**config.mk**
```make
export PLATFORM = asap7
export DESIGN_NAME = bat_bus_arbiter_flat
export DESIGN_NICKNAME = d
export VERILOG_FILES = /design/src/rtl/bat_bus_pkg.sv /design/src/rtl/bat_bus_if.sv /design/src/rtl/bat_rr_picker.sv /design/src/rtl/bat_bus_arbiter.sv /design/src/flat_wrapper.sv
export SDC_FILE = /design/constraint.sdc
export NUM_CORES = 1
export LEC_CHECK = 0
export BUFFER_PORTS_ARGS = -buffer_cell BUFx4_ASAP7_75t_R
export CAP_MARGIN = 5
export CORE_MARGIN = 1
export CORE_UTILIZATION = 44
export CORNER = WC
export CTS_CLUSTER_DIAMETER = 25
export DETAILED_ROUTE_END_ITERATION = 7
export HOLD_SLACK_MARGIN = 3.0
export PLACE_DENSITY_LB_ADDON = 0.25
export SLEW_MARGIN = 25
export SYNTH_ARGS = -nofsm -noshare
export SYNTH_HDL_FRONTEND = slang
export SYNTH_SLANG_ARGS = --single-unit
```
**constraint.sdc**
```tcl
# times in ps, capacitances in fF
create_clock -name CLK -period 370 [get_ports CLK]
set_input_delay 74 -clock CLK [delete_from_list [all_inputs] [get_ports CLK]]
set_output_delay 74 -clock CLK [all_outputs]
set_load 0.5 [all_outputs]
```
**src/rtl/bat_bus_pkg.sv**
```systemverilog
// Shared types and defaults for the bat system-bus arbiter.
// Optional macro used by the arbiter: BAT_BUS_ARB_TIMEOUT_EN.
package bat_bus_pkg;

    typedef enum logic [1:0] {
        IDLE,
        OWN,
        GAP
    } state_e;

    localparam int REQ_CPU    = 0;
    localparam int REQ_LOADER = 1;
    localparam int REQ_OUT    = 2;

    localparam int N_REQ_DEF    = 3;
    localparam int MAX_HOLD_DEF = 8;

endpackage

```
**src/rtl/bat_bus_if.sv**
```systemverilog
// Request/grant bundle between the bus requesters and the arbiter.
// The arbiter side uses the master modport, requesters use slave.
interface bat_bus_if import bat_bus_pkg::*; #(
    parameter int N_REQ = N_REQ_DEF
);
    localparam int IW = $clog2(N_REQ);

    logic [N_REQ-1:0] REQ;
    logic [N_REQ-1:0] GNT;
    logic [IW-1:0]    OWNER;
    logic             BUS_BUSY;
    logic             PREEMPT;

    modport master (
        input  REQ,
        output GNT,
        output OWNER,
        output BUS_BUSY,
        output PREEMPT
    );

    modport slave (
        output REQ,
        input  GNT,
        input  OWNER,
        input  BUS_BUSY,
        input  PREEMPT
    );

endinterface

```
**src/rtl/bat_rr_picker.sv**
```systemverilog
// Combinational round-robin search: first active request after `last`,
// wrapping modulo N_REQ, so the previous owner has lowest priority.
module bat_rr_picker import bat_bus_pkg::*; #(
    parameter int N_REQ = N_REQ_DEF,
    localparam int IW = $clog2(N_REQ)
) (
    input  logic [N_REQ-1:0] req,
    input  logic [IW-1:0]    last,
    output logic             valid,
    output logic [IW-1:0]    idx
);

    logic [IW-1:0] cand;

    always_comb begin
        valid = 1'b0;
        idx   = '0;
        cand  = '0;
        for (int i = 1; i <= N_REQ; i++) begin
            cand = IW'((int'(last) + i) % N_REQ);
            if (!valid && req[cand]) begin
                valid = 1'b1;
                idx   = cand;
            end
        end
    end

endmodule

```
**src/rtl/bat_bus_arbiter.sv**
```systemverilog
// Round-robin owner arbiter for the shared 8-bit bus, negedge-clocked,
// with a one-cycle GAP between owners. Macro: BAT_BUS_ARB_TIMEOUT_EN.
module bat_bus_arbiter import bat_bus_pkg::*; #(
    parameter int N_REQ    = N_REQ_DEF,
    parameter int MAX_HOLD = MAX_HOLD_DEF
) (
    input  logic       CLK,
    input  logic       RST,
    bat_bus_if.master  bus
);

    localparam int IW = $clog2(N_REQ);

    if (MAX_HOLD < 1) begin : g_bad_hold
        $error("MAX_HOLD must be at least 1");
    end

    state_e           state_q, state_d;
    logic [N_REQ-1:0] gnt_q, gnt_d;
    logic [IW-1:0]    owner_q, owner_d;
    logic [IW-1:0]    ptr_q, ptr_d;
    logic             busy_q, busy_d;
    logic             preempt_q, preempt_d;
    logic             win_vld;
    logic [IW-1:0]    win;
    logic             timeout;

    bat_rr_picker #(.N_REQ(N_REQ)) u_pick (
        .req   (bus.REQ),
        .last  (ptr_q),
        .valid (win_vld),
        .idx   (win)
    );

`ifdef BAT_BUS_ARB_TIMEOUT_EN
    localparam int HW = $clog2(MAX_HOLD + 1);

    logic [HW-1:0] hold_q, hold_d;

    // Preempt only when someone else is actually waiting.
    assign timeout = (hold_q == HW'(MAX_HOLD))
                   && |(bus.REQ & ~gnt_q);

    always_comb begin
        hold_d = hold_q;
        if (state_q == OWN) begin
            if (hold_q != HW'(MAX_HOLD))
                hold_d = hold_q + HW'(1);
        end else begin
            hold_d = win_vld ? HW'(1) : '0;
        end
    end

    always_ff @(negedge CLK or negedge RST) begin
        if (!RST) hold_q <= '0;
        else      hold_q <= hold_d;
    end
`else
    assign timeout = 1'b0;
`endif

    always_comb begin
        state_d   = state_q;
        gnt_d     = gnt_q;
        owner_d   = owner_q;
        ptr_d     = ptr_q;
        busy_d    = busy_q;
        preempt_d = 1'b0;
        unique case (state_q)
            IDLE, GAP: begin
                gnt_d  = '0;
                busy_d = 1'b0;
                if (win_vld) begin
                    state_d    = OWN;
                    gnt_d[win] = 1'b1;
                    owner_d    = win;
                    ptr_d      = win;
                    busy_d     = 1'b1;
                end else begin
                    state_d = IDLE;
                end
            end
            OWN: begin
                // A plain release wins over a coincident timeout.
                if (!bus.REQ[owner_q] || timeout) begin
                    state_d   = GAP;
                    gnt_d     = '0;
                    busy_d    = 1'b0;
                    preempt_d = bus.REQ[owner_q];
                end
            end
            default: begin
                state_d = IDLE;
                gnt_d   = '0;
                busy_d  = 1'b0;
            end
        endcase
    end

    always_ff @(negedge CLK or negedge RST) begin
        if (!RST) begin
            state_q   <= IDLE;
            gnt_q     <= '0;
            owner_q   <= '0;
            ptr_q     <= IW'(N_REQ - 1);
            busy_q    <= 1'b0;
            preempt_q <= 1'b0;
        end else begin
            state_q   <= state_d;
            gnt_q     <= gnt_d;
            owner_q   <= owner_d;
            ptr_q     <= ptr_d;
            busy_q    <= busy_d;
            preempt_q <= preempt_d;
        end
    end

    assign bus.GNT      = gnt_q;
    assign bus.OWNER    = owner_q;
    assign bus.BUS_BUSY = busy_q;
    assign bus.PREEMPT  = preempt_q;

endmodule

```
**src/flat_wrapper.sv**
```systemverilog
// flat-port wrapper written by rule: the top's interface ports become plain ports
module bat_bus_arbiter_flat import bat_bus_pkg::*;
#(
    parameter int N_REQ    = N_REQ_DEF,
    parameter int MAX_HOLD = MAX_HOLD_DEF
)
  (CLK, RST, bus_REQ, bus_GNT, bus_OWNER, bus_BUS_BUSY, bus_PREEMPT);
  bat_bus_if #(.N_REQ(N_REQ)) bus_i ();
  input  logic CLK;
  input  logic RST;
  input wire logic [$bits(bus_i.REQ)-1:0] bus_REQ;
  output wire logic [$bits(bus_i.GNT)-1:0] bus_GNT;
  output wire logic [$bits(bus_i.OWNER)-1:0] bus_OWNER;
  output wire logic [$bits(bus_i.BUS_BUSY)-1:0] bus_BUS_BUSY;
  output wire logic [$bits(bus_i.PREEMPT)-1:0] bus_PREEMPT;
  assign bus_i.REQ = bus_REQ;
  assign bus_GNT = bus_i.GNT;
  assign bus_OWNER = bus_i.OWNER;
  assign bus_BUS_BUSY = bus_i.BUS_BUSY;
  assign bus_PREEMPT = bus_i.PREEMPT;
  bat_bus_arbiter #(.N_REQ(N_REQ), .MAX_HOLD(MAX_HOLD)) u_core (.CLK(CLK), .RST(RST), .bus(bus_i));
endmodule
```
---- Yosys cells after proc, flatten, opt, wreduce, memory -nomap -nowiden ----
Index checks and enable logic that the tools add are counted.
word-level totals
  bits in registers ....................... 10
  logic and storage cells ................. 53
cells by class
  equality and inequality tests ........... 3
  div/mod/pow operators ................... 3
  reductions and logical operators ........ 8
  mux-type cells .......................... 25
  add/sub/neg operators ................... 3
  $lt $le $gt $ge ......................... 6
operators by type and width
  cell                   number
  $mod 32x3->32 const B  3
  $lt 2x3->1 const B     5
  $mux 1                 11
  $bmux 1 s2             4
  $mux 2                 4
  $add 2x2->3 const B    2
  $mux 3                 2
  $pmux 3 s2             1
  $pmux 2 s2             1
  $add 2x1->3 const B    1
  $logic_and 1x1->1      3
  $demux 1 s2            1
  $eq 2x1->1 const B     1
  $eq 2x2->1 const B     1
  $ge 2x1->1 const B     1
  $logic_not 1->1        2
  $logic_not 2->1        1
  $ne 2x2->1 const B     1
  $pmux 1 s2             1
  $reduce_and 2->1       1
  $reduce_or 2->1        1

---- Logic depth before layout (Yosys ltp) ----
Gate-level depths: netlist (run 1).
  depth after elaboration ................. 17
  gate-level depth with buffers ........... 6

---- Cells and area by module ----
A second synthesis (run 1) with hierarchy kept.
unflattened totals
  cells, all modules ...................... 57
  area total of the unflattened synthesis .. 7.654 um^2
by module, submodules not included
  module           cells each  area an instance (um^2)  seq. area each (um^2)  instances
  bat_bus_arbiter  46          6.605                    3.033                  1
  bat_rr_picker    11          1.050                    0.000                  1

==> results.sh, run 1 <==
export IMPL_clock_root_buffer="BUFx2"
export IMPL_power_per_cell_area_mw_per_mm2=12520
export IMPL_dr_wl_m3_um=68
export IMPL_yosysTopAreaCell="DFFASRHQNx1"
export IMPL_postRouteAntennaNets=0
export IMPL_cts_tree="built"
export IMPL_route_m4_wl_um=17
export IMPL_cts_clk_slew_worst_paths_ps=15
export IMPL_dpl_cell_area_sq_um=9.608
export IMPL_crit_arrival_ps=406
export IMPL_fin_skew_ps=4.862
export IMPL_initial_core_util_pct=47.45
export IMPL_start_kind="flip-flop"
export IMPL_min_path_cells=2
export IMPL_final_area_sq_um=11.15
export IMPL_tightest_slew_ps=81.04
export IMPL_hold_path_class="reg2reg"
export IMPL_timing_final_ws_setup_ps=-110.2
export IMPL_clock_latency_ps=76
export IMPL_grt_pass1_wl_um=257
export IMPL_ios=12
export IMPL_num_antenna_cells=0
export IMPL_syn_avg_cell_area_sq_um=0.1309
export IMPL_final_cell_mix="20 x BUFx2, 12 x INVx1, 8 x DFFASRHQNx1, 8 x TIEHIx1, 7 x AO21x1"
export IMPL_num_vias=632
export IMPL_design_power_total_uw=139.6
export IMPL_dpl_hpwl_um=98.70
export IMPL_num_rows=14
export IMPL_rsz0062_at_grt="yes"
export IMPL_die_w_um=6.008
export IMPL_path_max_fanout=2
export IMPL_grt_pass1_vias=636
export IMPL_area_growth_pct=57.74
export IMPL_overflow=0
export IMPL_seq_area_frac_synth_pct=42.89
export IMPL_core_area_sq_um=14.90
export IMPL_final_hold_violation_count=0
export IMPL_layout_commonest_cell="BUFx2"
export IMPL_seqCellArea_sq_um=3.033
export IMPL_crit_path_cell_trace="INVx3 > BUFx6f"
export IMPL_worstSetupEndpointType="output port"
export IMPL_n_fill_cell=74
export IMPL_cpPeakStageDelay_ps=100
export IMPL_port_buffer_count=10
export IMPL_dr_pass1_iters=2
export IMPL_wl_m2_um=49
export IMPL_syn_inst=54
export IMPL_ys_top_cells_by_area="DFFASRHQNx1 43%, AO21x1 8.7%, AOI21x1 6.6%"
export IMPL_die_y_um=6.008
export IMPL_crit_family="flip-flops"
export IMPL_drc=0
export IMPL_critPathBufInv=2
export IMPL_status="finished with violations"
export IMPL_slowest_stage="DFFASRHQNx1"
export IMPL_vias_per_cell=5.138
export IMPL_ys_seq_elements=8
export IMPL_setup_violations_final=12
export IMPL_cp_required_ps=296
export IMPL_yosys_warnings=1
export IMPL_nets=102
export IMPL_slew_headroom_pct=74.68
export IMPL_drt_wl_total_um=143
export IMPL_drtIter0Drc=2
export IMPL_synth_cell_types=22
export IMPL_worst_ir_drop_vdd_v=0.003821
export IMPL_highest_layer="M5"
export IMPL_grt_usage_pct=5.926
export IMPL_wl_per_cell_um=1.163
export IMPL_synth_top_area_share_pct=42.89
export IMPL_clkSinkCount=8
export IMPL_leakage_nw=121.3
export IMPL_grt_max_degree=9
export IMPL_synth_area_sq_um=7.071
export IMPL_cap_viol_max_count=0
export IMPL_cts_buffers=3
export IMPL_ff2ff_path_depth=7
export IMPL_cts_buffer_depth=2
export IMPL_cp_depth=2
export IMPL_cts_max_level=1
export IMPL_gp_congestion=0.4991
export IMPL_drv_slew=0
export IMPL_die_area_sq_um=36.10
export IMPL_violations="negative setup slack"
export IMPL_worst_setup_path_type="reg2out"
export IMPL_drive_gt1_share_pct=48.42
export IMPL_multi_input_area_sq_um=2.989
==> worst register-to-register path, stage by stage, from the launching register on <==
cell and delay, ps:
DFFASRHQNx1 97, INVx2 23, BUFx2 29, BUFx2 24, BUFx2 29, AND4x2 47
AO32x1 51, AO32x1 46
==> metrics by stage <==
step / utilization (%) / setup TNS (ps) / cells / setup slack, ps / hold slack [ps]
floorplan: - / -438.2 / 61 / -87.00 / 98.86
global placement: 64.48 / -959.0 / 105 / -107.2 / 100.4
detailed placement: 64.48 / -973.3 / 105 / -109.2 / 100.9
CTS: 73.87 / -675.7 / 121 / -110.3 / 105.1
global route: 74.85 / -751.4 / 123 / -121.2 / 107.4
finish: 74.85 / -694.6 / 123 / -110.2 / 103.4
==> flip-flops by register name (all words and copies together), names as in the netlist <==
| register | count |
|---|---|
| u_core.bus.BUS_BUSY | 1 |
| u_core.state_q | 1 |
| u_core.ptr_q | 2 |
| u_core.bus.GNT | 3 |
| u_core.bus.OWNER | 1 |
==> timing repair <==
action	in CTS	in global routing
resized for setup	17	0
setup endpoints to repair	14	12
hold buffers	0	0
pin swaps	8	4
setup buffers	6	2
==> cell families (layout without fill, tap and decap cells) <==
| kind of cell | count (synthesis) | after routing | synth area share [%] |
|---|---|---|---|
| compound gates | 19 | 19 | 28.66 |
| buf+inv | 15 | 49 | 14.43 |
| simple gates | 10 | 10 | 12.78 |
| flops | 8 | 8 | 42.89 |
| other cells | 2 | 9 | 1.237 |
==> area by class of cell <==
class                      instances  area share [%]
sequential                         8           27.19
multi-input combinational         29           26.80
tap                               28           7.320
timing repair buffer              30           26.27
clock buffer                       3           1.961
tie                                9           3.529
clock inverter                     8           3.137
inverter                           8           3.791
==> worst paths after layout <==
| path | slack (ps) | startpoint | end |
|---|---|---|---|
| min | 103 | u_core.bus.GNT[1]$_DFFE_NN0P_ | u_core.bus.GNT[1]$_DFFE_NN0P_ |
| max in group asynchronous | 148 | RST | u_core.ptr_q[1]$_DFFE_NN1P_ |
| min reg2reg | 103 | u_core.bus.GNT[1]$_DFFE_NN0P_ | u_core.bus.GNT[1]$_DFFE_NN0P_ |
| max reg2reg | -12 | u_core.bus.OWNER[1]$_DFFE_NN0P_ | u_core.bus.GNT[0]$_DFFE_NN0P_ |
| max | -110 | u_core.bus.BUS_BUSY$_DFFE_NN0P_ | bus_BUS_BUSY |
| min in group asynchronous | 185 | RST | u_core.ptr_q[1]$_DFFE_NN1P_ |
==> cell usage after synthesis <==
| cell type | instances |
|---|---|
| BUFx2 | 2 |
| OR3x1 | 1 |
| BUFx3 | 2 |
| TIELOx1 | 1 |
| AOI21x1 | 4 |
| INVx1 | 6 |
| AO22x1 | 1 |
| AO21x1 | 7 |
| OAI22x1 | 1 |
| OA211x2 | 1 |
| AND3x1 | 1 |
| TIEHIx1 | 1 |
| INVx2 | 3 |
| NAND2x1 | 2 |
| BUFx4f | 1 |
| AO32x1 | 3 |
| BUFx6f | 1 |
| AND2x2 | 4 |
| OR2x2 | 1 |
| DFFASRHQNx1 | 8 |
| AND4x2 | 1 |
| OA21x2 | 2 |
==> report_power, final <==
| part | internal (mW) | leakage [nW] | switching, mW |
|---|---|---|---|
| Clock | 0.00948 | 5.66 | 0.0117 |
| Combinational | 0.0487 | 98.3 | 0.0329 |
| Sequential | 0.0309 | 17.4 | 0.00579 |
| Total | 0.0891 | 121 | 0.0504 |
==> routing by layer <==
metal | GRT usage [%] | vias to the layer above
M7 | 0 | -
M6 | 0 | 0
M5 | 3.722 | 0
M4 | 4.101 | 10
M3 | 10.97 | 39
M2 | 10.65 | 333
M1 | - | 250
Power figures use the tool's default switching activity.
==> inputs of run 2 (changes only) <==
clock period = 530 ps   (was 370 ps; I/O delays follow)
==> run 2 against run 1 <==
Net effect:
- the flow still finishes with violations (negative setup slack)
- hold slack better by 0.12 ps
- sequential share of layout area rose by 1.3 points
- largest cell class unchanged
- sequential power down 31%
- critical path type unchanged
==> results.sh, run 2 (synthesis results as in run 1) <==
export IMPL_status="finished with violations"
export IMPL_violations="negative setup slack"
export IMPL_dp_cells=103
export IMPL_initial_core_util_pct=47.45
export IMPL_postRouteAntennaNets=0
export IMPL_grt_pass1_wl_um=243
export IMPL_hold_path_end="u_core.bus.GNT[0]$_DFFE_NN0P_"
export IMPL_gp_congestion=0.4888
export IMPL_start_kind="flip-flop"
export IMPL_layout_commonest_cell="BUFx2"
export IMPL_num_vias=599
export IMPL_dpl_worst_slack_ps=-62.14
export IMPL_rsz0062_at_grt="yes"
export IMPL_drc=0
export IMPL_largest_reg_flops=3
export IMPL_ios=12
export IMPL_final_cell_mix="19 x BUFx2, 13 x INVx1, 8 x DFFASRHQNx1, 8 x TIEHIx1, 7 x AO21x1"
export IMPL_cts_buffer_depth=2
export IMPL_hold_path_class="reg2reg"
export IMPL_n_fill_cell=92
export IMPL_drt_wl_total_um=142
export IMPL_cp_required_ps=424
export IMPL_area_growth_pct=50.52
export IMPL_rrSetupSlack_ps=164
export IMPL_finalSetupTns_ps=-342.8
export IMPL_overflow=0
export IMPL_worst_ir_drop_vdd_v=0.002118
export IMPL_worstSetupEndpointType="output port"
export IMPL_crit_arrival_ps=485
export IMPL_min_path_cells=2
export IMPL_slew_headroom_pct=75.02
export IMPL_cts_tree="built"
export IMPL_hp_start="u_core.bus.GNT[0]$_DFFE_NN0P_"
export IMPL_vias_per_cell=4.992
export IMPL_die_w_um=6.008
export IMPL_dpl_cell_area_sq_um=9.433
export IMPL_nets=99
export IMPL_grt_pass1_vias=618
export IMPL_worst_setup_path_type="reg2out"
export IMPL_dpl_hpwl_um=110.6
export IMPL_clock_latency_ps=75
export IMPL_path_max_fanout=2
export IMPL_reg2reg_to="u_core.bus.GNT[1]$_DFFE_NN0P_"
export IMPL_leakage_nw=108.9
export IMPL_core_area_sq_um=14.90
export IMPL_rr_startpoint="u_core.ptr_q[0]$_DFFE_NN0P_"
export IMPL_num_antenna_cells=0
export IMPL_final_area_sq_um=10.64
export IMPL_clkSinkCount=8
export IMPL_drtIter0Drc=8
export IMPL_final_hold_violation_count=0
export IMPL_grt_max_degree=9
export IMPL_timing_final_ws_setup_ps=-61.43
export IMPL_cts_buffers=3
export IMPL_cap_viol_max_count=0
export IMPL_cts_hold_buf=0
export IMPL_die_y_um=6.008
export IMPL_grt_usage_pct=5.715
export IMPL_dr_wl_m3_um=78
export IMPL_route_m4_wl_um=15
export IMPL_ff2ff_path_depth=7
export IMPL_design_power_total_uw=94.30
export IMPL_cts_max_level=1
export IMPL_timing_hold_ws_ps=103.5
export IMPL_dr_pass1_iters=3
export IMPL_cts_clk_slew_worst_paths_ps=14
export IMPL_fin_skew_ps=5.448
export IMPL_drive_gt1_share_pct=45.65
export IMPL_wl_per_cell_um=1.183
export IMPL_port_buffer_count=10
export IMPL_wl_m2_um=43
export IMPL_final_core_utilization_pct=71.43
export IMPL_power_per_cell_area_mw_per_mm2=8860
export IMPL_die_area_sq_um=36.10
export IMPL_num_rows=14
export IMPL_fin_cells=120
export IMPL_setup_violations_final=6
export IMPL_drv_slew=0
export IMPL_clock_root_buffer="BUFx2"
export IMPL_tightest_slew_ps=79.95
-- run 2: worst max path at each step --
stage                               endpoint                            start
6_report                        bus_OWNER[1]  u_core.bus.OWNER[1]$_DFFE_NN0P_
5_1_grt                         bus_OWNER[1]  u_core.bus.OWNER[1]$_DFFE_NN0P_
4_1_cts                         bus_OWNER[1]  u_core.bus.OWNER[1]$_DFFE_NN0P_
3_5_place_dp   u_core.bus.GNT[1]$_DFFE_NN0P_                       bus_REQ[0]
3_3_place_gp   u_core.bus.GNT[1]$_DFFE_NN0P_                       bus_REQ[0]
2_1_floorplan  u_core.bus.GNT[0]$_DFFE_NN0P_                       bus_REQ[0]
-- run 2: where the power goes --
part | switching (mW) | internal (mW)
Sequential | 0.00392 | 0.0216
Combinational | 0.0223 | 0.0318
Clock | 0.00794 | 0.00662
-- run 2: cell type report --
class,count,area [sq um],share of cell area (%)
tie cells,9,0.3937,3.699
well taps,28,0.8165,7.671
inverters,8,0.3937,3.699
clock inverters,8,0.3499,3.288
multi-input cells,29,2.989,28.08
clock buffers,3,0.2187,2.055
flip-flops and latches,8,3.033,28.49
repair buffers,27,2.449,23.01
-- run 2: metal layers --
metal,vias to the layer above,share of wire (%),GRT usage (%)
M7,-,0,0
M3,35,55,12.34
M1,244,-,-
M6,0,0,0
M4,10,11,3.378
M5,0,2.8,3.102
M2,310,30,9.130
-- run 2: critical path, cell delays in order (launching register included) --
cell and delay (ps):
DFFASRHQNx1 97, INVx2 22, BUFx6f 25
-- run 2: repair_timing --
action / CTS / global route
endpoints found under the setup margin: 6 / 6
setup buffers: 5 / 2
resized for setup: 9 / 0
==> inputs of run 3 (changes only) <==
RECOVER_POWER = 50   (was unset)
==> run 3 against run 2 <==
Net effect:
- the run still ends with negative setup slack unresolved
- register-to-register slack barely moved
- wire length unchanged
- clock power about the same
- final cell count did not move
- largest power group unchanged
- sequential share of layout area is 0.078 points higher
- final area fell by 0.27%
- die area did not move
==> results.sh, run 3 (synthesis results as in run 1) <==
export IMPL_nets=99
export IMPL_fin_skew_ps=5.448
export IMPL_vias_per_cell=4.992
export IMPL_worstSetupEndpointType="output port"
export IMPL_clkSinkCount=8
export IMPL_dp_cells=103
export IMPL_slowest_stage="DFFASRHQNx1"
export IMPL_postRouteAntennaNets=0
export IMPL_cp_required_ps=424
export IMPL_fin_cells=120
export IMPL_cpPeakStageDelay_ps=97
export IMPL_drtIter0Drc=8
export IMPL_wl_per_cell_um=1.183
export IMPL_die_y_um=6.008
export IMPL_start_kind="flip-flop"
export IMPL_core_area_sq_um=14.90
export IMPL_cts_tree="built"
export IMPL_largest_reg_flops=3
export IMPL_tightest_slew_ps=79.95
export IMPL_worst_ir_drop_vdd_v=0.002118
export IMPL_rrSetupSlack_ps=164
export IMPL_dpl_hpwl_um=110.6
export IMPL_critPathBufInv=2
export IMPL_final_hold_violation_count=0
export IMPL_rsz0062_at_grt="yes"
export IMPL_grt_max_degree=9
export IMPL_cts_clk_slew_worst_paths_ps=14
export IMPL_slew_headroom_pct=75.02
export IMPL_cts_max_level=1
export IMPL_status="finished with violations"
export IMPL_multi_input_area_sq_um=2.989
export IMPL_clock_root_buffer="BUFx2"
export IMPL_dr_pass1_iters=3
export IMPL_grt_pass1_wl_um=243
export IMPL_port_buffer_count=10
export IMPL_drc=0
export IMPL_initial_core_util_pct=47.45
export IMPL_cts_hold_buf=0
export IMPL_leakage_nw=108.2
export IMPL_path_max_fanout=2
export IMPL_drive_gt1_share_pct=45.65
export IMPL_n_fill_cell=92
export IMPL_die_w_um=6.008
export IMPL_overflow=0
export IMPL_gp_congestion=0.4888
export IMPL_setup_violations_final=6
export IMPL_timing_final_ws_setup_ps=-61.43
export IMPL_ios=12
export IMPL_layout_commonest_cell="BUFx2"
export IMPL_violations="negative setup slack"
export IMPL_cts_buffers=3
export IMPL_crit_path_cell_trace="INVx2 > BUFx6f"
export IMPL_num_rows=14
export IMPL_area_growth_pct=50.11
export IMPL_cap_viol_max_count=0
export IMPL_dpl_worst_slack_ps=-62.14
export IMPL_drv_slew=0
export IMPL_num_antenna_cells=0
export IMPL_crit_family="flip-flops"
export IMPL_cts_buffer_depth=2
export IMPL_drt_wl_total_um=142
export IMPL_num_vias=599
export IMPL_seqCellArea_sq_um=3.033
export IMPL_crit_arrival_ps=485
export IMPL_worst_setup_path_type="reg2out"
export IMPL_hold_path_class="reg2reg"
export IMPL_grt_pass1_vias=618
export IMPL_final_cell_mix="20 x BUFx2, 13 x INVx1, 8 x DFFASRHQNx1, 8 x TIEHIx1, 7 x AO21x1"
export IMPL_die_area_sq_um=36.10
export IMPL_power_per_cell_area_mw_per_mm2=8878
export IMPL_grt_usage_pct=5.715
export IMPL_clock_latency_ps=75
-- run 3: worst min-delay path, cell delays in order, from the launching register on --
cell         delay [ps]
DFFASRHQNx1          76
INVx1                17
AO32x1               30
-- run 3: final cells by class --
type | instances | share of cell area [%]
Timing Repair Buffer | 27 | 22.80
Multi-Input combinational cell | 29 | 28.16
Clock buffer | 3 | 2.060
Tie cell | 9 | 3.709
Sequential cell | 8 | 28.57
Clock inverter | 8 | 3.297
Inverter | 8 | 3.709
Tap cell | 28 | 7.692
-- run 3: what timing repair did --
item                       in CTS  in global routing
resized for setup               9                  0
setup endpoints to repair       6                  6
setup buffers                   5                  2
-- run 3: report_power, final --
group	switching (mW)	internal, mW	leakage [nW]	total [mW]
clock	0.00794	0.00662	5.66	0.0146
sequential	0.00392	0.0216	17.4	0.0255
combinational	0.0223	0.0318	85.2	0.0542
-- run 3: per-stage QoR --
step                setup TNS (ps)  total power [mW]  util (%)  hold WS, ps  instance area [sq um]
finish                      -342.8           0.09424     71.23        103.5                  10.61
floorplan                   -89.68           0.06315         -        98.86                  7.436
CTS                         -349.2           0.09299     70.45        103.2                  10.50
global route                -396.0           0.09885     71.23        109.1                  10.61
global placement            -394.2           0.07385     63.31        100.6                  9.433
detailed placement          -419.4           0.07453     63.31        100.2                  9.433
-- run 3: worst paths after layout --
| kind | startpoint | to | depth (start not counted) |
|---|---|---|---|
| setup / recovery | u_core.bus.OWNER[1]$_DFFE_NN0P_ | bus_OWNER[1] | 2 |
| hold / removal | u_core.bus.GNT[0]$_DFFE_NN0P_ | u_core.bus.GNT[0]$_DFFE_NN0P_ | 2 |
| setup reg to reg | u_core.ptr_q[0]$_DFFE_NN0P_ | u_core.bus.GNT[1]$_DFFE_NN0P_ | 7 |
| hold reg to reg | u_core.bus.GNT[0]$_DFFE_NN0P_ | u_core.bus.GNT[0]$_DFFE_NN0P_ | 2 |
| max in group asynchronous | RST | u_core.ptr_q[1]$_DFFE_NN1P_ | 1 |
| min in group asynchronous | RST | u_core.bus.GNT[2]$_DFFE_NN0P_ | 1 |
-- run 3: metal layers --
metal	track usage, %	part of all wire [%]	wire length [um]
M2	9.130	30	43
M3	12.34	55	78
M4	3.378	11	15
M5	3.102	2.8	4
M6	0	0	0
M7	0	0	0
